===== src/rtl/arith_pkg.sv =====
// Shared definitions for the chunked arithmetic block: op encodings and FSM state.
package arith_pkg;

   typedef enum logic [1:0] {
      OP_ADD  = 2'b00,
      OP_SUB  = 2'b01,
      OP_SADD = 2'b10,
      OP_ACC  = 2'b11
   } op_t;

   typedef enum logic [1:0] {
      IDLE = 2'b00,
      CALC = 2'b01,
      DONE = 2'b10
   } state_t;

endpackage


===== src/rtl/chunk_add.sv =====
// CHUNK-bit combinational adder slice with carry in and carry out.
module chunk_add #(
   parameter int CHUNK = 4
) (
   input  logic [CHUNK-1:0] x,
   input  logic [CHUNK-1:0] y,
   input  logic             ci,
   output logic [CHUNK-1:0] s,
   output logic             co
);

   assign {co, s} = {1'b0, x} + {1'b0, y} + {{CHUNK{1'b0}}, ci};

endmodule


===== src/rtl/chunk_adder.sv =====
// Multi-cycle adder: processes one CHUNK slice per cycle, LSB first, through a
// single shared chunk_add. Supports add, subtract, saturating add and accumulate.
module chunk_adder
   import arith_pkg::*;
#(
   parameter int WIDTH = 16,
   parameter int CHUNK = 4
) (
   input  logic             clk,
   input  logic             rst,
   input  logic             start,
   input  logic [1:0]       op,
   input  logic [WIDTH-1:0] a,
   input  logic [WIDTH-1:0] b,
   output logic             ready,
   output logic             busy,
   output logic             done,
   output logic [WIDTH-1:0] res,
   output logic             cout,
   output logic             ovf
);

   localparam int N    = WIDTH / CHUNK;
   localparam int IDXW = (N > 1) ? $clog2(N) : 1;

   generate
      if (CHUNK < 1 || (WIDTH % CHUNK) != 0) begin : g_bad_params
         $error("chunk_adder: WIDTH must be a positive multiple of CHUNK");
      end
   endgenerate

   state_t           state;
   op_t              op_r;
   logic [WIDTH-1:0] opa, opb, sum_r;
   logic             a_msb, b_msb;
   logic             carry;
   logic [IDXW-1:0]  idx;

   logic [CHUNK-1:0]       s_slice;
   logic                   c_slice;
   logic [WIDTH-1:0]       b_eff;
   logic [WIDTH+CHUNK-1:0] sum_shift;

   // Second operand as the adder sees it: ACC folds the current result back in.
   always_comb begin
      b_eff = b;
      if (op_t'(op) == OP_SUB)      b_eff = ~b;
      else if (op_t'(op) == OP_ACC) b_eff = res;
   end

   assign sum_shift = {s_slice, sum_r};

   chunk_add #(.CHUNK(CHUNK)) u_add (
      .x  (opa[CHUNK-1:0]),
      .y  (opb[CHUNK-1:0]),
      .ci (carry),
      .s  (s_slice),
      .co (c_slice)
   );

   always_ff @(posedge clk) begin
      if (rst) begin
         state <= IDLE;
         op_r  <= OP_ADD;
         ready <= 1'b1;
         busy  <= 1'b0;
         done  <= 1'b0;
         res   <= '0;
         cout  <= 1'b0;
         ovf   <= 1'b0;
         opa   <= '0;
         opb   <= '0;
         sum_r <= '0;
         a_msb <= 1'b0;
         b_msb <= 1'b0;
         carry <= 1'b0;
         idx   <= '0;
      end else begin
         done <= 1'b0;
         case (state)
            IDLE: begin
               if (start) begin
                  opa   <= a;
                  opb   <= b_eff;
                  a_msb <= a[WIDTH-1];
                  b_msb <= b_eff[WIDTH-1];
                  op_r  <= op_t'(op);
                  idx   <= '0;
                  carry <= (op_t'(op) == OP_SUB);
                  state <= CALC;
                  ready <= 1'b0;
                  busy  <= 1'b1;
               end
            end
            CALC: begin
               // Operands shift down so the active slice is always at bit 0.
               opa   <= opa >> CHUNK;
               opb   <= opb >> CHUNK;
               sum_r <= sum_shift[WIDTH+CHUNK-1:CHUNK];
               carry <= c_slice;
               idx   <= idx + 1'b1;
               if (idx == IDXW'(N - 1)) begin
                  state <= DONE;
                  busy  <= 1'b0;
               end
            end
            DONE: begin
               res   <= (op_r == OP_SADD && carry) ? '1 : sum_r;
               cout  <= carry;
               ovf   <= (a_msb == b_msb) && (sum_r[WIDTH-1] != a_msb);
               done  <= 1'b1;
               ready <= 1'b1;
               state <= IDLE;
            end
            default: state <= IDLE;
         endcase
      end
   end

endmodule


===== config.mk =====
export PLATFORM = asap7
export DESIGN_NAME = chunk_adder
export DESIGN_NICKNAME = d
export VERILOG_FILES = /design/src/rtl/arith_pkg.sv /design/src/rtl/chunk_add.sv /design/src/rtl/chunk_adder.sv
export SDC_FILE = /design/constraint.sdc
export NUM_CORES = 1
export LEC_CHECK = 0
export ABC_AREA = 1
export BUFFER_PORTS_ARGS = -buffer_cell BUFx2_ASAP7_75t_R
export CAP_MARGIN = 15
export CORE_ASPECT_RATIO = 0.75
export CORE_MARGIN = 2
export CORE_UTILIZATION = 35
export CORNER = BC
export CTS_CLUSTER_DIAMETER = 10
export DETAILED_ROUTE_END_ITERATION = 7
export PLACE_DENSITY = 0.61
export SETUP_SLACK_MARGIN = 15.0
export SLEW_MARGIN = 20
export SYNTH_ARGS = -nofsm -noshare
export SYNTH_HDL_FRONTEND = slang
export SYNTH_SLANG_ARGS = --single-unit

===== constraint.sdc =====
# times in ps, capacitances in fF
create_clock -name clk -period 230 [get_ports clk]
set_input_delay 23 -clock clk [delete_from_list [all_inputs] [get_ports clk]]
set_output_delay 23 -clock clk [all_outputs]
set_load 0.5 [all_outputs]

===== asap7_excerpts/config.mk =====
# From asap7/config.mk (excerpt)
# A value set with ?= is a default, which the design's own settings replace.
export DONT_USE_CELLS          = *x1p*_ASAP7* *xp*_ASAP7*
export DONT_USE_CELLS          += SDF* ICG*
export IO_PLACER_H             ?= M4
export IO_PLACER_V             ?= M5
export PLACE_DENSITY ?= 0.60
export MIN_ROUTING_LAYER       ?= M2
export MIN_CLK_ROUTING_LAYER   ?= M4
export MAX_ROUTING_LAYER       ?= M7

===== asap7_excerpts/tech.lef =====
# From asap7/lef/asap7_tech_1x_201209.lef (excerpt)
LAYER M1
  TYPE ROUTING ;
  DIRECTION VERTICAL ;
  PITCH 0.036 ;
  WIDTH 0.018 ;
END M1
LAYER M2
  TYPE ROUTING ;
  DIRECTION HORIZONTAL ;
  WIDTH 0.018 ;
  PITCH 0.045 0.036 ;
END M2
LAYER M3
  TYPE ROUTING ;
  DIRECTION VERTICAL ;
  PITCH 0.036 ;
  WIDTH 0.018 ;
END M3
LAYER M4
  TYPE ROUTING ;
  DIRECTION HORIZONTAL ;
  PITCH 0.048 ;
  WIDTH 0.024 ;
END M4
LAYER M5
  TYPE ROUTING ;
  DIRECTION VERTICAL ;
  PITCH 0.048 ;
  WIDTH 0.024 ;
END M5
LAYER M6
  TYPE ROUTING ;
  DIRECTION HORIZONTAL ;
  PITCH 0.064 ;
  WIDTH 0.032 ;
END M6
LAYER M7
  TYPE ROUTING ;
  DIRECTION VERTICAL ;
  PITCH 0.064 ;
  WIDTH 0.032 ;
  TYPE ROUTING ;
  DIRECTION VERTICAL ;
END M7
# From asap7/lef/asap7sc7p5t_28_R_1x_220121a.lef (excerpt)
SITE asap7sc7p5t
  CLASS CORE ;
  SIZE 0.054 BY 0.270 ;
END asap7sc7p5t

===== asap7_excerpts/setRC.tcl =====
# From asap7/setRC.tcl (excerpt)
# Resistance in kohm and capacitance in fF, per um of wire. Final timing uses extracted values instead.
set_layer_rc -layer M2 -resistance 4.62311E-02 -capacitance 1.84542E-01
set_layer_rc -layer M3 -resistance 3.63251E-02 -capacitance 1.53955E-01
set_layer_rc -layer M4 -resistance 2.03083E-02 -capacitance 1.89434E-01
set_layer_rc -layer M5 -resistance 1.93005E-02 -capacitance 1.71593E-01
set_layer_rc -layer M6 -resistance 1.18619E-02 -capacitance 1.76146E-01
set_layer_rc -layer M7 -resistance 1.25311E-02 -capacitance 1.47030E-01
set_wire_rc -signal -resistance 3.23151E-02 -capacitance 1.73323E-01
set_wire_rc -clock -resistance 5.13971E-02 -capacitance 1.44549E-01

===== asap7_excerpts/cells.lib =====
/* Parts of the Liberty data used for synthesis and timing (excerpt, values as in the source). It
   holds, for a selection of cell families, the type with the most total area after synthesis (run
   1). It also covers part of the worst setup path after layout (run 1). Delay tables are given for
   some arcs of that path, cut to the rows and columns near its slews and loads. Of an arc's
   conditions, only those that set its delay on the path are kept. The other tables are samples, cut
   to their first index points. Units and nominal conditions, the same in each file, are given once.
   Everything else is left out. */
/* asap7/lib/NLDM/asap7sc7p5t_AO_RVT_FF_nldm_211120.lib.gz */
library (asap7sc7p5t_AO_RVT_FF_nldm_211120) {
  delay_model : table_lookup;
  capacitive_load_unit (1,ff);
  leakage_power_unit : "1pW";
  time_unit : "1ps";
  voltage_unit : "1V";
  nom_temperature : 0;
  nom_voltage : 0.77;
  operating_conditions (PVT_0P77V_0C) {
    process : 1;
    temperature : 0;
    voltage : 0.77;
  }
  lu_table_template (delay_template_7x7_x1) {
    variable_1 : input_net_transition;
    variable_2 : total_output_net_capacitance;
  }
  cell (AOI21x1_ASAP7_75t_R) {
    area : 0.11664;
    pin (Y) {
      direction : output;
      function : "(!A1 * !B) + (!A2 * !B)";
      max_capacitance : 23.04;
      timing () {
        related_pin : "B";
        timing_sense : negative_unate;
        timing_type : combinational;
        when : "(A1 * !A2)";
        cell_rise (delay_template_7x7_x1) {
          index_1 ("20, 40, 80");
          index_2 ("0.36, 0.72, 1.44");
          values ( \
            "10.1169, 11.4443, 13.8547", \
            "12.9424, 14.6526, 17.8209", \
            "16.785, 19.029, 23.0274" \
          );
        }
      }
    }
    pin (A1) {
      direction : input;
      capacitance : 1.23979;
    }
    pin (A2) {
      direction : input;
      capacitance : 1.08977;
    }
    pin (B) {
      direction : input;
      capacitance : 1.24162;
    }
  }
}
/* asap7/lib/NLDM/asap7sc7p5t_INVBUF_RVT_FF_nldm_220122.lib.gz */
library (asap7sc7p5t_INVBUF_RVT_FF_nldm_211120) {
  lu_table_template (delay_template_7x7_x1) {
    variable_1 : input_net_transition;
    variable_2 : total_output_net_capacitance;
  }
  cell (INVx1_ASAP7_75t_R) {
    area : 0.04374;
    leakage_power () {
      value : 32.6162;
    }
    pin (Y) {
      direction : output;
      function : "!A";
      max_capacitance : 46.08;
      timing () {
        related_pin : "A";
        timing_sense : negative_unate;
        timing_type : combinational;
        cell_fall (delay_template_7x7_x1) {
          index_1 ("20, 40, 80");
          index_2 ("1.44, 2.88, 5.76, 11.52");
          values ( \
            "10.1602, 14.3589, 21.2492, 34.4354", \
            "13.0167, 18.6943, 27.2499, 40.9069", \
            "16.525, 24.021, 35.6269, 53.035" \
          );
        }
      }
    }
    pin (A) {
      direction : input;
      capacitance : 0.683716;
    }
  }
}
/* asap7/lib/NLDM/asap7sc7p5t_OA_RVT_FF_nldm_211120.lib.gz */
library (asap7sc7p5t_OA_RVT_FF_nldm_211120) {
  lu_table_template (delay_template_7x7_x1) {
    variable_1 : input_net_transition;
    variable_2 : total_output_net_capacitance;
  }
  power_lut_template (power_template_7x7_x1) {
    variable_1 : input_transition_time;
    variable_2 : total_output_net_capacitance;
  }
  cell (OAI21x1_ASAP7_75t_R) {
    area : 0.11664;
    leakage_power () {
      value : 91.5746;
    }
    pin (Y) {
      direction : output;
      function : "(!A1 * !A2) + (!B)";
      max_capacitance : 46.08;
      timing () {
        related_pin : "A1";
        timing_sense : negative_unate;
        timing_type : combinational;
        cell_fall (delay_template_7x7_x1) {
          index_1 ("40, 80, 160");
          index_2 ("0.72, 1.44");
          values ( \
            "8.97011, 11.4134", \
            "10.5055, 13.7112", \
            "11.6569, 15.9235" \
          );
        }
      }
      internal_power () {
        related_pin : "B";
        when : "(!A1 * A2)";
        rise_power (power_template_7x7_x1) {
          index_1 ("5, 10, 20");
          index_2 ("0.72, 1.44");
          values ( \
            "0.448331, 0.457", \
            "0.437945, 0.443176", \
            "0.438069, 0.442039" \
          );
        }
      }
    }
    pin (A1) {
      direction : input;
      capacitance : 1.23921;
    }
    pin (A2) {
      direction : input;
      capacitance : 1.07892;
    }
    pin (B) {
      direction : input;
      capacitance : 1.37889;
    }
  }
}
/* asap7/lib/NLDM/asap7sc7p5t_SIMPLE_RVT_FF_nldm_211120.lib.gz */
library (asap7sc7p5t_SIMPLE_RVT_FF_nldm_250407) {
  lu_table_template (delay_template_7x7) {
    variable_1 : input_net_transition;
    variable_2 : total_output_net_capacitance;
  }
  cell (FAx1_ASAP7_75t_R) {
    area : 0.20412;
    pin (CON) {
      direction : output;
      function : "(!A * !B) + (!A * !CI) + (!B * !CI)";
      max_capacitance : 46.08;
      timing () {
        related_pin : "A";
        timing_sense : negative_unate;
        timing_type : combinational;
        when : "(B * !CI)";
        cell_rise (delay_template_7x7) {
          index_1 ("10, 20, 40");
          index_2 ("2.88, 5.76");
          values ( \
            "26.6919, 41.5799", \
            "29.188, 44.1122", \
            "33.9715, 48.9465" \
          );
        }
      }
      timing () {
        related_pin : "CI";
        timing_sense : negative_unate;
        timing_type : combinational;
        when : "(!A * B)";
        cell_rise (delay_template_7x7) {
          index_1 ("20, 40");
          index_2 ("0.72, 1.44");
          values ( \
            "17.9819, 21.8717", \
            "23.0376, 27.7676" \
          );
        }
      }
    }
    pin (SN) {
      direction : output;
      function : "(A * B * !CI) + (A * !B * CI) + (!A * B * CI) + (!A * !B * !CI)";
      max_capacitance : 46.08;
      timing () {
        related_pin : "A";
        timing_sense : positive_unate;
        timing_type : combinational;
        when : "(!B * CI)";
        cell_rise (delay_template_7x7) {
          index_1 ("40, 80, 160");
          index_2 ("0.72, 1.44");
          values ( \
            "31.2036, 40.4841", \
            "35.7733, 45.8104", \
            "41.4347, 52.8491" \
          );
        }
      }
    }
    pin (A) {
      direction : input;
      capacitance : 2.04328;
    }
    pin (B) {
      direction : input;
      capacitance : 2.24198;
    }
    pin (CI) {
      direction : input;
      capacitance : 1.65129;
    }
  }
  cell (NAND2x1_ASAP7_75t_R) {
    area : 0.08748;
    cell_leakage_power : 73.0228;
    leakage_power () {
      value : 73.0228;
    }
    pin (Y) {
      direction : output;
      function : "(!A) + (!B)";
      max_capacitance : 46.08;
    }
    pin (A) {
      direction : input;
      capacitance : 1.07898;
    }
    pin (B) {
      direction : input;
      capacitance : 1.08055;
    }
  }
  cell (NOR2x1_ASAP7_75t_R) {
    area : 0.08748;
    cell_leakage_power : 45.8729;
    leakage_power () {
      value : 45.8729;
    }
    pin (Y) {
      direction : output;
      function : "(!A * !B)";
      max_capacitance : 46.08;
    }
    pin (A) {
      direction : input;
      capacitance : 1.08944;
    }
    pin (B) {
      direction : input;
      capacitance : 1.10419;
    }
  }
}
/* asap7/lib/NLDM/asap7sc7p5t_SEQ_RVT_FF_nldm_220123.lib */
library (asap7sc7p5t_SEQ_RVT_FF_nldm_220123) {
  lu_table_template (delay_template_7x7) {
    variable_1 : input_net_transition;
    variable_2 : total_output_net_capacitance;
  }
  power_lut_template (passive_power_template_7x1) {
    variable_1 : input_transition_time;
  }
  cell (DFFHQNx1_ASAP7_75t_R) {
    area : 0.2916;
    leakage_power () {
      value : 150.698;
    }
    pin (QN) {
      direction : output;
      function : "IQN";
      max_capacitance : 46.08;
      timing () {
        related_pin : "CLK";
        timing_sense : non_unate;
        timing_type : rising_edge;
        cell_rise (delay_template_7x7) {
          index_1 ("10, 20");
          index_2 ("0.72, 1.44, 2.88");
          values ( \
            "35.3278, 38.6193, 44.0722", \
            "37.8917, 41.225, 46.6707" \
          );
        }
      }
    }
    pin (CLK) {
      direction : input;
      capacitance : 0.52201;
      internal_power () {
        when : "(!D * !QN)";
        fall_power (passive_power_template_7x1) {
          index_1 ("5, 10, 20");
          values ( \
            "0.729938, 0.724046, 0.718802" \
          );
        }
      }
    }
    pin (D) {
      direction : input;
      capacitance : 0.62135;
    }
    ff (IQN,IQNN) {
      clocked_on : "CLK";
      next_state : "!D";
    }
  }
}

== Yosys cells after proc, flatten, opt, wreduce, memory -nomap -nowiden ==
Index checks and enable logic that the tools add are counted.

* Equal/unequal tests: 10
* $mul: 0
* Muxes and demuxes: 20
* Reductions and logical operators: 10
* Order comparisons: 0
* Shift operators: 0
* Bitwise gates (word level): 1
* Div/mod/pow operators: 0
* Add/subtract/negate cells: 3

{| class="wikitable"
|+ Operator list
! kind !! number
|-
| $mux W16 || 5
|-
| $pmux W16 S2 || 2
|-
| $not A16 Y16 || 1
|-
| $eq A2 B2 Y1 const B || 4
|-
| $pmux W2 S2 || 2
|-
| $reduce_and A2 Y1 || 4
|-
| $mux W2 || 3
|-
| $pmux W1 S2 || 3
|-
| $add A4 B4 Y5 || 1
|-
| $add A5 B1 Y5 || 1
|-
| $mux W1 || 5
|-
| $eq A2 B1 Y1 const B || 2
|-
| $ne A2 B2 Y1 const B || 2
|-
| $reduce_bool A2 Y1 || 2
|-
| $reduce_and A3 Y1 || 1
|-
| $add A2 B1 Y2 const B || 1
|-
| $logic_and A1 B1 Y1 || 2
|-
| $logic_not A2 Y1 || 1
|-
| $eq A1 B1 Y1 || 1
|-
| $ne A1 B1 Y1 || 1
|}

* Bits in registers: 78
* Latch bits: 0
* Memories: 0
* Bits of input ports: 37
* Word-level logic and storage cells: 59
* Bits in writable memories: 0
* ROM bits: 0
* Output and inout bits: 21

== Depth between registers and ports, before layout ==
Gate-level depths: netlist (run 1).

* Depth after elaboration: 5
* Gate-level depth with buffers: 8
* Mapped depth without buffers: 8

== Hierarchy ==
Synthesis (run 1) repeated with hierarchy kept, for this count alone.

* Cells, all modules: 509
* Area total of the unflattened synthesis: 62.155 µm²

{| class="wikitable"
|+ Modules (own cells, without submodules)
! module !! times used !! area an instance (µm²) !! cells each !! sequential area each (µm²)
|-
| chunk_adder || 1 || 59.647 || 486 || 22.745
|-
| chunk_add || 1 || 2.508 || 23 || 0.000
|}

== Worst setup path after synthesis (run 1) ==
Ideal clock, no wire load.

* Kind: flip-flop to flip-flop
* Start point: register carry
* End point: register sum_r[14]
* Buffers on the path: 0
* Setup time: 11.4 ps
* Data arrival time: 188.6 ps
* Clock period less this slack: 199.9 ps
* Data required time: 218.6 ps
* Slack: 30.1 ps
* Cell stages (with the launch flop): 8
* Cells stage by stage: DFFHQNx1 > INVx1 > FAx1 > INVx1 > FAx1 > FAx1 > OAI21x1 > AOI21x1

* Longest elaborated chain between the ends: 1

{| class="wikitable"
|+ RTL lines
! element !! RTL line !! RTL
|-
| start, declared || chunk_adder.sv:36 || <nowiki>logic carry;</nowiki>
|-
| start signal, assigned || chunk_adder.sv:89 || <nowiki>carry <= (op_t'(op) == OP_SUB);</nowiki>
|-
| start signal, assigned || chunk_adder.sv:100 || <nowiki>carry <= c_slice;</nowiki>
|-
| $add A5 B1 Y5 || chunk_add.sv:12 || <nowiki>assign {co, s} = {1'b0, x} + {1'b0, y} + {{CHUNK{1'b0}}, ci};</nowiki>
|-
| named net s_slice[2] || chunk_adder.sv:39 || <nowiki>logic [CHUNK-1:0] s_slice;</nowiki>
|-
| end signal, assigned || chunk_adder.sv:99 || <nowiki>sum_r <= sum_shift[WIDTH+CHUNK-1:CHUNK];</nowiki>
|-
| end, declared || chunk_adder.sv:34 || <nowiki>logic [WIDTH-1:0] opa, opb, sum_r;</nowiki>
|}

The timed path passes the listed nets, and every way through them passes these cells.
A chain may end at the register's enable or synchronous reset.

== Final worst setup path (run 1) ==
Ends and elaborated chain as after synthesis.

== Use of the excerpt's cells after synthesis (run 1) ==
{| class="wikitable"
|+ Instances and area
! cell type !! number !! area of all instances (µm²)
|-
| DFFHQNx1 || 78 || 22.745
|-
| OAI21x1 || 98 || 11.431
|-
| NAND2x1 || 120 || 10.498
|-
| INVx1 || 80 || 3.499
|-
| NOR2x1 || 27 || 2.362
|-
| AOI21x1 || 20 || 2.333
|-
| FAx1 || 3 || 0.612
|-
| types not in the excerpt (15) || 72 || 7.407
|-
| all cells || 498 || 60.886
|}

== Worst setup path after layout (run 1), arc by arc ==
Extracted parasitics: loads include the wires, and delays are computed at the effective capacitance, not at the whole load.

* Kind: flip-flop to flip-flop
* Launch clock arrival: 47.4 ps

{| class="wikitable"
|+ Arc by arc
! cell type !! pins !! edges !! wire delay to the input (ps) !! input slew (ps) !! fanout !! output load (fF) !! arc delay (ps) !! output arrival (ps)
|-
| DFFHQNx1 || CLK to QN || rise to rise || 0.0 || 18.4 || 2 || 2.36 || 44.2 || 91.6
|-
| INVx1 || A to Y || rise to fall || 0.2 || 23.2 || 3 || 3.83 || 17.3 || 109.1
|-
| FAx1 || CI to CON || fall to rise || 0.3 || 24.1 || 1 || 0.89 || 19.9 || 129.3
|-
| INVx1 || A to Y || rise to fall || 0.1 || 29.2 || 1 || 2.07 || 13.5 || 142.9
|-
| FAx1 || A to CON || fall to rise || 0.1 || 17.3 || 2 || 2.95 || 28.8 || 171.8
|-
| FAx1 || A to SN || rise to rise || 0.4 || 48.7 || 1 || 1.44 || 41.4 || 213.6
|-
| OAI21x1 || A1 to Y || rise to fall || 0.2 || 40.1 || 1 || 1.43 || 11.3 || 225.1
|-
| AOI21x1 || B to Y || fall to rise || 0.2 || 20.6 || 1 || 0.70 || 11.4 || 236.7
|}

* Data arrival time: 236.7 ps
* Data required time: 267.8 ps
* Slack: 31.0 ps

==> results of run 1 <==
[worst reg2reg max path: cells and delay by family, from the launching register on]
kind            cells  stage delay (ps)
compound gates      2               23
flops               1               44
fa+ha+maj           3               91
buf+inv             2               31
[per-layer routing]
| metal | part of all wire, % | vias to the layer above | routed length [um] |
|---|---|---|---|
| M7 | 0 | - | 0 |
| M6 | 0 | 0 | 0 |
| M5 | 4.3 | 0 | 55 |
| M4 | 6.9 | 38 | 89 |
| M3 | 45 | 155 | 572 |
| M2 | 44 | 2241 | 566 |
| M1 | - | 1765 | - |
[cells in the final DEF, fill, tap and decap left out, types with 3 or more instances in the layout]
| cell type | synthesis | final |
|---|---|---|
| AND3x1 | 5 | 5 |
| AO21x1 | 19 | 19 |
| AOI21x1 | 20 | 20 |
| BUFx2 | 14 | 109 |
| BUFx3 | 9 | 14 |
| BUFx4 | 0 | 9 |
| BUFx6f | 2 | 4 |
| DFFHQNx1 | 78 | 78 |
| FAx1 | 3 | 3 |
| INVx1 | 80 | 80 |
| NAND2x1 | 120 | 120 |
| NAND3x1 | 9 | 9 |
| NOR2x1 | 27 | 27 |
| OA21x2 | 3 | 3 |
| OAI21x1 | 98 | 98 |
[area by class of cell]
cell class | instances | area (sq um) | share of cell area (%)
repair buffers | 125 | 9.608 | 13.16
flip-flops and latches | 78 | 22.74 | 31.14
multi-input cells | 313 | 32.35 | 44.30
inverters | 81 | 3.572 | 4.891
clock inverters | 2 | 0.1895 | 0.2595
well taps | 82 | 2.391 | 3.274
clock buffers | 14 | 2.172 | 2.975
[cells by family (layout without fill, tap and decap cells)]
| family | after synthesis | in the layout | synth area share (%) |
|---|---|---|---|
| AO/OA/AOI/OAI | 143 | 143 | 26.60 |
| XOR/XNOR | 2 | 2 | 0.5268 |
| adder cells (fa/ha/maj) | 3 | 3 | 1.006 |
| buffers and inverters | 107 | 222 | 9.507 |
| flip-flops | 78 | 78 | 37.36 |
| AND/OR/NAND/NOR | 165 | 165 | 25.00 |
[worst min path at each step]
| stage | end | slack (ps) | cells after the start |
|---|---|---|---|
| 2_1_floorplan | opa[12] | 26 | 2 |
| 3_3_place_gp | cout | 35 | 1 |
| 3_5_place_dp | busy | 35 | 1 |
| 4_1_cts | opa[15] | 0.01 | 4 |
| 5_1_grt | ready | 4 | 3 |
| 6_report | opb[2] | 6 | 5 |
[power breakdown]
group | internal [mW] | total, mW | switching, mW
registers | 0.554 | 0.582 | 0.0277
clock network | 0.255 | 0.449 | 0.193
logic | 0.101 | 0.256 | 0.155
total | 0.911 | 1.29 | 0.376
[flip-flops by register name (all words and copies together) (netlist names), 2 cells and up]
signal,cells
sum_r,16
op_r,2
opa,16
idx,2
state,2
opb,16
res,16
[metrics by stage]
stage	power, mW	cells	util (%)
after global placement	0.8364	626	39.74
after CTS	1.293	691	43.28
after detailed placement	0.8386	626	39.74
after floorplan	0.7941	498	-
after global routing	1.323	695	43.48
final	1.287	695	43.48
[what timing repair did]
item                                   in CTS  in global routing
setup endpoints to repair                   0                  1
endpoints found under the hold margin      35                  1
setup buffers                               0                  3
hold buffers                               49                  1
==> flow_summary.json, run 1 <==
{
  "power_density_nw_per_um2": 17620,
  "grt.busiest_layer": "M2",
  "ys_types": 22,
  "viasPerCell": 6.042,
  "fin_area_sq_um": 73.03,
  "cts_buffer_depth": 2,
  "slew-limit-headroom_pct": 54.68,
  "synth_top_area_share_pct": 37.36,
  "p_leak_nw": 42.57,
  "final_nets": 648,
  "synthToLayoutAreaGrowth_pct": 19.95,
  "end_kind": "flip-flop",
  "required_ps": 268,
  "grt_use_m3_pct": 9.752,
  "slowest_stage": "DFFHQNx1",
  "grt_setup_unrepaired": "false",
  "ys_seq_area_share_pct": 37.36,
  "die-area_sq_um": 296.6,
  "hp-start": "b[2]",
  "r2r_setup_slack_ps": 31,
  "die_h_um": 15.42,
  "rows": 41,
  "diodes": 0,
  "ys_async_sr_fraction_pct": 0,
  "r2r-end": "sum_r[14]",
  "yosys_register_bits": 78,
  "dp_slack_ps": 14.93,
  "synthFlopType": "DFFHQNx1",
  "fill_cells": 867,
  "syn_area_sq_um": 60.89,
  "yosys-top-cells-count": "NAND2x1 (120), OAI21x1 (98), INVx1 (80)",
  "drv_slew": 0,
  "path_depth": 7,
  "antenna_left": 0,
  "ff2ff_path_depth": 7,
  "hold_ws_ps": 5.847,
  "critPathBufInv": 2,
  "grt_pass1_wl_mm": 2.083,
  "cap_violations": 0,
  "vias": 4199,
  "synth_nets": 538,
  "cts_tree": "done",
  "start_util_pct": 36.25,
  "drc": 0,
  "clkLatencyLatePin_ps": 48,
  "ios": 58,
  "grt_use_total_pct": 5.449,
  "path_cells": "INVx1 -> FAx1 -> INVx1 -> FAx1 -> FAx1 -> OAI21x1 -> AOI21x1",
  "overflow": 0,
  "cts.sinks": 78,
  "setup_viol": 0,
  "use_m4_pct": 2.266,
  "critical_path_class": "reg2reg",
  "finalSetupTns_ps": 0,
  "path_clk_slew_ps": 19,
  "hpwl_um": 970.6,
  "wl_per_cell_um": 1.846,
  "hp-class": "in2reg",
  "synth.most_common_cell": "NAND2x1",
  "finalCritPeriodShare_pct": 86.52,
  "dr.pass1.iters": 4,
  "dpl-instance-area_sq_um": 66.76,
  "critPathCapture": "sum_r[14]",
  "grt_pass1_vias": 4121,
  "path_max_fanout": 3,
  "max_stage_delay_ps": 44,
  "drive_above_1_share_pct": 24.47,
  "drtIter0Drc": 79,
  "synth_cells": 498,
  "period_minus_slack_ps": 199.0,
  "core_area_sq_um": 168.0,
  "cts_max_level": 3,
  "ir_worst_vdd_uv": 5171,
  "clockRootBuffer": "BUFx4",
  "fin_skew_ps": 2.845,
  "place.port_buffers": 57,
  "synthTopCellsByArea": "DFFHQNx1 (37%), OAI21x1 (19%), NAND2x1 (17%)",
  "worst_pin_slew_ps": 145.0,
  "outcome": "finished, final reports clean",
  "fmax_ghz": 5.025,
  "hold_viol": 0,
  "worstPathArrival_ps": 237,
  "cts_buffers": 9,
  "syn_avg_cell_area_sq_um": 0.1223,
  "critical_path.most_common_cell": "FAx1",
  "crit_path_start_kind": "flip-flop",
  "reg2reg_from": "carry",
  "grtUsagem2_pct": 12.75,
  "ys_warn_count": 1,
  "wirelength_mm": 1.283,
  "gp_congestion": 0.5560,
  "cp_top_family": "adder cells",
  "yosys.area.top_type": "DFFHQNx1",
  "die_width_um": 19.23,
  "crit_path_start": "carry",
  "grt_max_degree": 28,
  "cts_resized": 0,
  "finalWorstSetupSlack_ps": 31.01
}
Power figures use the tool's default switching activity.
==> run 2, diff against run 1 <==
--- a/config.mk
+++ b/config.mk
@@ -6,7 +6,6 @@
 export NUM_CORES = 1
 export LEC_CHECK = 0
 export ABC_AREA = 1
-export BUFFER_PORTS_ARGS = -buffer_cell BUFx2_ASAP7_75t_R
 export CAP_MARGIN = 15
 export CORE_ASPECT_RATIO = 0.75
 export CORE_MARGIN = 2
@@ -14,7 +13,8 @@
 export CORNER = BC
 export CTS_CLUSTER_DIAMETER = 10
 export DETAILED_ROUTE_END_ITERATION = 7
-export PLACE_DENSITY = 0.61
+export DONT_BUFFER_PORTS = 1
+export PLACE_DENSITY = 0.58
 export SETUP_SLACK_MARGIN = 15.0
 export SLEW_MARGIN = 20
 export SYNTH_ARGS = -nofsm -noshare
==> run 2 against run 1 <==
  * Register-to-register slack got worse by 8 ps
  * Critical path depth is the same
  * Non-clock buffer count down 21
  * Worst hold slack got worse by 1.5 ps
  * Via count down 1.5%
  * Final cell count fell by 3.0%
  * Sequential power is essentially flat
  * Wire length up 2.3%
  * Die area is the same
  * Clock skew rose by 0.23 ps
  * Sequential share of layout area grew 0.56 points
  * Combinational power hardly changed
==> flow_summary.json, run 2 (same netlist as run 1, synthesis figures left out) <==
{
  "layout_common_cells": "NAND2x1 (120), OAI21x1 (98), BUFx2 (88)",
  "fmax_ghz": 4.821,
  "p_switching_uw": 386.8,
  "rows": 41,
  "r2r-end": "opb[2]",
  "grt_pass1_vias": 4157,
  "fin_area_sq_um": 71.75,
  "finalSetupTns_ps": 0,
  "finalWorstSetupSlack_ps": 22.57,
  "final_common_cell": "NAND2x1",
  "cts_buffer_depth": 2,
  "hpwl_um": 977.5,
  "r2r_setup_slack_ps": 23,
  "max_stage_delay_ps": 68,
  "path_clk_slew_ps": 20,
  "pwr-share-comb_pct": 19.5,
  "antenna_left": 0,
  "pwr-share-clk_pct": 36.4,
  "grt_pass1_wl_mm": 2.118,
  "setup_viol": 0,
  "grt_max_degree": 26,
  "diodes": 0,
  "outcome": "finished, final reports clean",
  "grt_setup_unrepaired": "true",
  "hold_end": "opb[12]",
  "drc": 0,
  "place_inst": 568,
  "power_density_nw_per_um2": 18430,
  "clockRootBuffer": "BUFx4",
  "wl_per_cell_um": 1.948,
  "worstPathArrival_ps": 257,
  "critical_path_class": "reg2reg",
  "grt_use_total_pct": 5.592,
  "fill_cells": 848,
  "required_ps": 279,
  "path_cells": "INVx1 -> NAND2x1 -> BUFx3 -> OAI21x1 -> OAI21x1 -> NAND2x1 -> BUFx2",
  "fin_skew_ps": 3.075,
  "crit_path_start_kind": "flip-flop",
  "power.total_mw": 1.322,
  "place.port_buffers": 0,
  "clkLatencyLatePin_ps": 49,
  "start_util_pct": 36.25,
  "cts.sinks": 78,
  "slowest_stage": "DFFHQNx1",
  "path_max_fanout": 25,
  "crit_path_start": "state[0]",
  "viasPerCell": 6.134,
  "gp_congestion": 0.5485,
  "final_nets": 627,
  "synthToLayoutAreaGrowth_pct": 17.84,
  "ir_worst_vdd_uv": 4886,
  "reg2reg_from": "state[0]",
  "drv_slew": 0,
  "vias": 4134,
  "die_h_um": 15.42,
  "utilization_pct": 42.71,
  "cts_max_level": 3,
  "worst_pin_slew_ps": 141.2,
  "intPower_uw": 935.3,
  "p_leak_nw": 41.50,
  "fin_cells": 674,
  "drive_above_1_share_pct": 22.13,
  "slew-limit-headroom_pct": 55.89,
  "hold_viol": 0,
  "period_minus_slack_ps": 207.4,
  "dr.pass1.iters": 4,
  "hp-class": "in2reg",
  "hp-start": "b[12]",
  "die_width_um": 19.23,
  "end_kind": "flip-flop",
  "cp_top_family": "buffers and inverters",
  "ios": 58,
  "cap_violations": 0,
  "finalCritPeriodShare_pct": 90.19,
  "p_seq_share_pct": 44.1,
  "wirelength_mm": 1.313,
  "cts_buffers": 9,
  "ff2ff_path_depth": 7,
  "cts_tree": "done",
  "core_area_sq_um": 168.0,
  "die-area_sq_um": 296.6,
  "overflow": 0,
  "min_path_cells": 5,
  "drtIter0Drc": 73,
  "dp_slack_ps": 18.88,
  "switching_share_pct": 29.26,
  "critPathBufInv": 3,
  "dpl-instance-area_sq_um": 62.40,
  "hold_ws_ps": 4.342
}
-- run 2: worst register-to-register path: cells and delay by family, from the launching register on --
| kind | cells | stage delay (ps) |
|---|---|---|
| flip-flops | 1 | 68 |
| buffers and inverters | 3 | 82 |
| AND/OR/NAND/NOR | 2 | 25 |
| AO/OA/AOI/OAI | 2 | 35 |
-- run 2: final cells by class --
| type | instances | area, sq um | share of cell area, % |
|---|---|---|---|
| repair buffers | 104 | 7.932 | 11.05 |
| well taps | 82 | 2.391 | 3.333 |
| flip-flops and latches | 78 | 22.74 | 31.70 |
| clock inverters | 3 | 0.3062 | 0.4267 |
| clock buffers | 13 | 2.260 | 3.150 |
| multi-input cells | 313 | 32.54 | 45.36 |
| inverters | 81 | 3.572 | 4.979 |
-- run 2: power by group through the flow --
stage               clock network [mW]  logic, mW  registers, mW
global placement                     0      0.209          0.603
CTS                              0.486      0.256          0.583
detailed placement                   0      0.210          0.603
global route                     0.501      0.272          0.585
finish                           0.481      0.258          0.583
floorplan                            0      0.197          0.597
-- run 2: worst max-delay path by stage --
stage                      endpoint  slack (ps)  cells past startpoint
after floorplan           sum_r[14]          30                      7
after global placement    sum_r[14]          23                      7
after detailed placement  sum_r[14]          19                      7
after CTS                    opa[8]          20                      6
after global routing         opb[2]          13                      7
final                        opb[2]          23                      7
-- run 2: what timing repair did --
item / 4_1_cts / 5_1_grt
setup buffers: 0 / 2
hold endpoints to repair: 57 / 6
resized for setup: 0 / 2
hold buffers: 86 / 2
endpoints found under the setup margin: 0 / 4
-- run 2: routing by layer --
layer / part of all wire [%] / vias to the layer above / GRT usage (%) / routed length [um]
M5: 4.2 / 0 / 2.096 / 55
M2: 42 / 2230 / 12.74 / 550
M6: 0 / 0 / 0 / 0
M7: 0 / - / 0 / 0
M4: 8.3 / 45 / 2.411 / 109
M1: - / 1722 / - / -
M3: 45 / 137 / 10.22 / 597
==> run 3, diff against run 2 <==
--- a/config.mk
+++ b/config.mk
@@ -5,7 +5,6 @@
 export SDC_FILE = /design/constraint.sdc
 export NUM_CORES = 1
 export LEC_CHECK = 0
-export ABC_AREA = 1
 export CAP_MARGIN = 15
 export CORE_ASPECT_RATIO = 0.75
 export CORE_MARGIN = 2
==> run 3 against run 2 <==
  * Sequential power hardly changed
  * Register-to-register slack lost 6 ps
  * Total power is 10% lower
  * Sequential share of layout area rose by 5.0 points
  * Wire length decreased by 0.53%
  * Global-route usage grew 0.20 points
  * Critical endpoint is now sum_r[15]
==> flow_summary.json, run 3 <==
{
  "synthTopCellsByArea": "DFFHQNx1 (41%), NAND2x1 (7.8%), OA211x2 (7.7%)",
  "fin_skew_ps": 2.913,
  "dp_slack_ps": 7.834,
  "p_leak_nw": 36.31,
  "utilization_pct": 40.99,
  "antenna_left": 0,
  "cts_buffers": 9,
  "drtIter0Drc": 128,
  "cts_max_level": 3,
  "layout_common_cells": "INVx1 (87), DFFHQNx1 (78), BUFx2 (65)",
  "viasPerCell": 7.188,
  "drive_above_1_share_pct": 30.71,
  "die_h_um": 14.84,
  "yosys.area.top_type": "DFFHQNx1",
  "dr.pass1.iters": 4,
  "grt_use_m3_pct": 10.91,
  "ys_seq_area_share_pct": 41.47,
  "crit_path_start_kind": "flip-flop",
  "use_m4_pct": 3.067,
  "max_stage_delay_ps": 36,
  "grtUsagem2_pct": 11.84,
  "outcome": "finished, final reports clean",
  "hold_viol": 0,
  "synth_nets": 475,
  "syn_avg_cell_area_sq_um": 0.1261,
  "cp_top_family": "adder cells",
  "start_util_pct": 36.26,
  "path_max_fanout": 2,
  "ys_warn_count": 1,
  "core_area_sq_um": 151.3,
  "place_inst": 491,
  "fmax_ghz": 4.688,
  "hold_ws_ps": 3.661,
  "overflow": 0,
  "place.port_buffers": 0,
  "slew-limit-headroom_pct": 74.45,
  "ir_worst_vdd_uv": 4338,
  "switching_share_pct": 26.13,
  "required_ps": 270,
  "r2r_setup_slack_ps": 17,
  "p_seq_share_pct": 48.9,
  "critical_path_class": "reg2reg",
  "cap_violations": 0,
  "finalCritPeriodShare_pct": 92.75,
  "worst_pin_slew_ps": 81.77,
  "vias": 4119,
  "setup_viol": 0,
  "worstPathArrival_ps": 253,
  "synth_cells": 435,
  "ios": 58,
  "final_nets": 530,
  "slowest_stage": "DFFHQNx1",
  "cts_resized": 0,
  "cts_buffer_depth": 2,
  "wl_per_cell_um": 2.279,
  "finalSetupTns_ps": 0,
  "hp-class": "in2reg",
  "grt_setup_unrepaired": "true",
  "final_common_cell": "INVx1",
  "intPower_uw": 876.0,
  "power_density_nw_per_um2": 19130,
  "hpwl_um": 913.7,
  "clockRootBuffer": "BUFx4",
  "grt_pass1_vias": 3821,
  "period_minus_slack_ps": 213.3,
  "path_cells": "INVx1 -> FAx1 -> INVx1 -> FAx1 -> FAx1 -> XNOR2x2 -> XNOR2x2 -> AND3x1 -> AO21x1",
  "pwr-share-clk_pct": 34.6,
  "syn_area_sq_um": 54.85,
  "pwr-share-comb_pct": 16.5,
  "p_switching_uw": 309.9,
  "critical_path.most_common_cell": "FAx1",
  "rows": 39,
  "die-area_sq_um": 273.9,
  "grt_use_total_pct": 5.794,
  "synthToLayoutAreaGrowth_pct": 13.02,
  "ys_async_sr_fraction_pct": 0,
  "yosys_register_bits": 78,
  "grt_max_degree": 34,
  "synthFlopType": "DFFHQNx1",
  "drv_slew": 0,
  "synth_top_area_share_pct": 41.47,
  "diodes": 0,
  "drc": 0,
  "fin_cells": 573,
  "gp_congestion": 0.5400,
  "synth.most_common_cell": "INVx1",
  "critPathBufInv": 2,
  "wirelength_mm": 1.306,
  "clkLatencyLatePin_ps": 48,
  "end_kind": "flip-flop",
  "grt_pass1_wl_mm": 2.024,
  "cts.sinks": 78,
  "grt.busiest_layer": "M2",
  "cts_tree": "done",
  "ys_types": 28,
  "path_clk_slew_ps": 18,
  "yosys-top-cells-count": "INVx1 (88), DFFHQNx1 (78), NAND2x1 (49)",
  "finalWorstSetupSlack_ps": 16.67,
  "die_width_um": 18.46
}
run 3: cells by family after synthesis:
group,Yosys count,synth area share [%]
buffers and inverters,125,13.21
adder cells (fa/ha/maj),5,1.595
flip-flops,78,41.47
AND/OR/NAND/NOR,77,12.31
AO/OA/AOI/OAI,148,30.83
XOR/XNOR,2,0.5848
run 3: worst paths after layout:
check | start | endpoint | cells past startpoint
min | b[15] | opb[15] | 3
max | opb[0] | sum_r[15] | 9
max reg2reg | opb[0] | sum_r[15] | 9
min reg2reg | opa[7] | opa[7] | 1
run 3: power by group through the flow:
stage | logic, mW | clock network, mW | registers, mW
floorplan | 0.162 | 0 | 0.595
global placement | 0.163 | 0 | 0.599
detailed placement | 0.164 | 0 | 0.599
CTS | 0.195 | 0.415 | 0.581
global route | 0.204 | 0.430 | 0.582
finish | 0.195 | 0.411 | 0.580
run 3: timing repair:
action,in CTS,in global routing
hold buffers,64,0
pin swaps,1,0
setup endpoints to repair,1,1
setup buffers,2,0
gates cloned,0,0
hold endpoints to repair,45,0
run 3: metal layers:
metal  routed length, um  part of all wire [%]  up-vias
M6                     0                     0        0
M5                    82                   6.3        0
M4                   151                    12       66
M7                     0                     0        -
M1                     -                     -     1582
M2                   468                    36     2194
M3                   603                    46      277
run 3: metrics by stage:
step | cell area, sq um | power (mW)
final | 61.99 | 1.186
after global routing | 61.99 | 1.216
after CTS | 61.99 | 1.190
after detailed placement | 55.01 | 0.7632
after global placement | 55.01 | 0.7625
after floorplan | 54.86 | 0.7569
run 3: worst min-delay path: stages:
cell and delay (ps):
BUFx2 12, AO21x1 15, AO32x1 14
run 3: layout make-up:
type,count,area [sq um]
multi-input cells,232,24.86
repair buffers,77,5.861
fillers,760,89.26
well taps,78,2.274
clock buffers,13,1.895
clock inverters,3,0.2479
inverters,92,4.112
flip-flops and latches,78,22.74
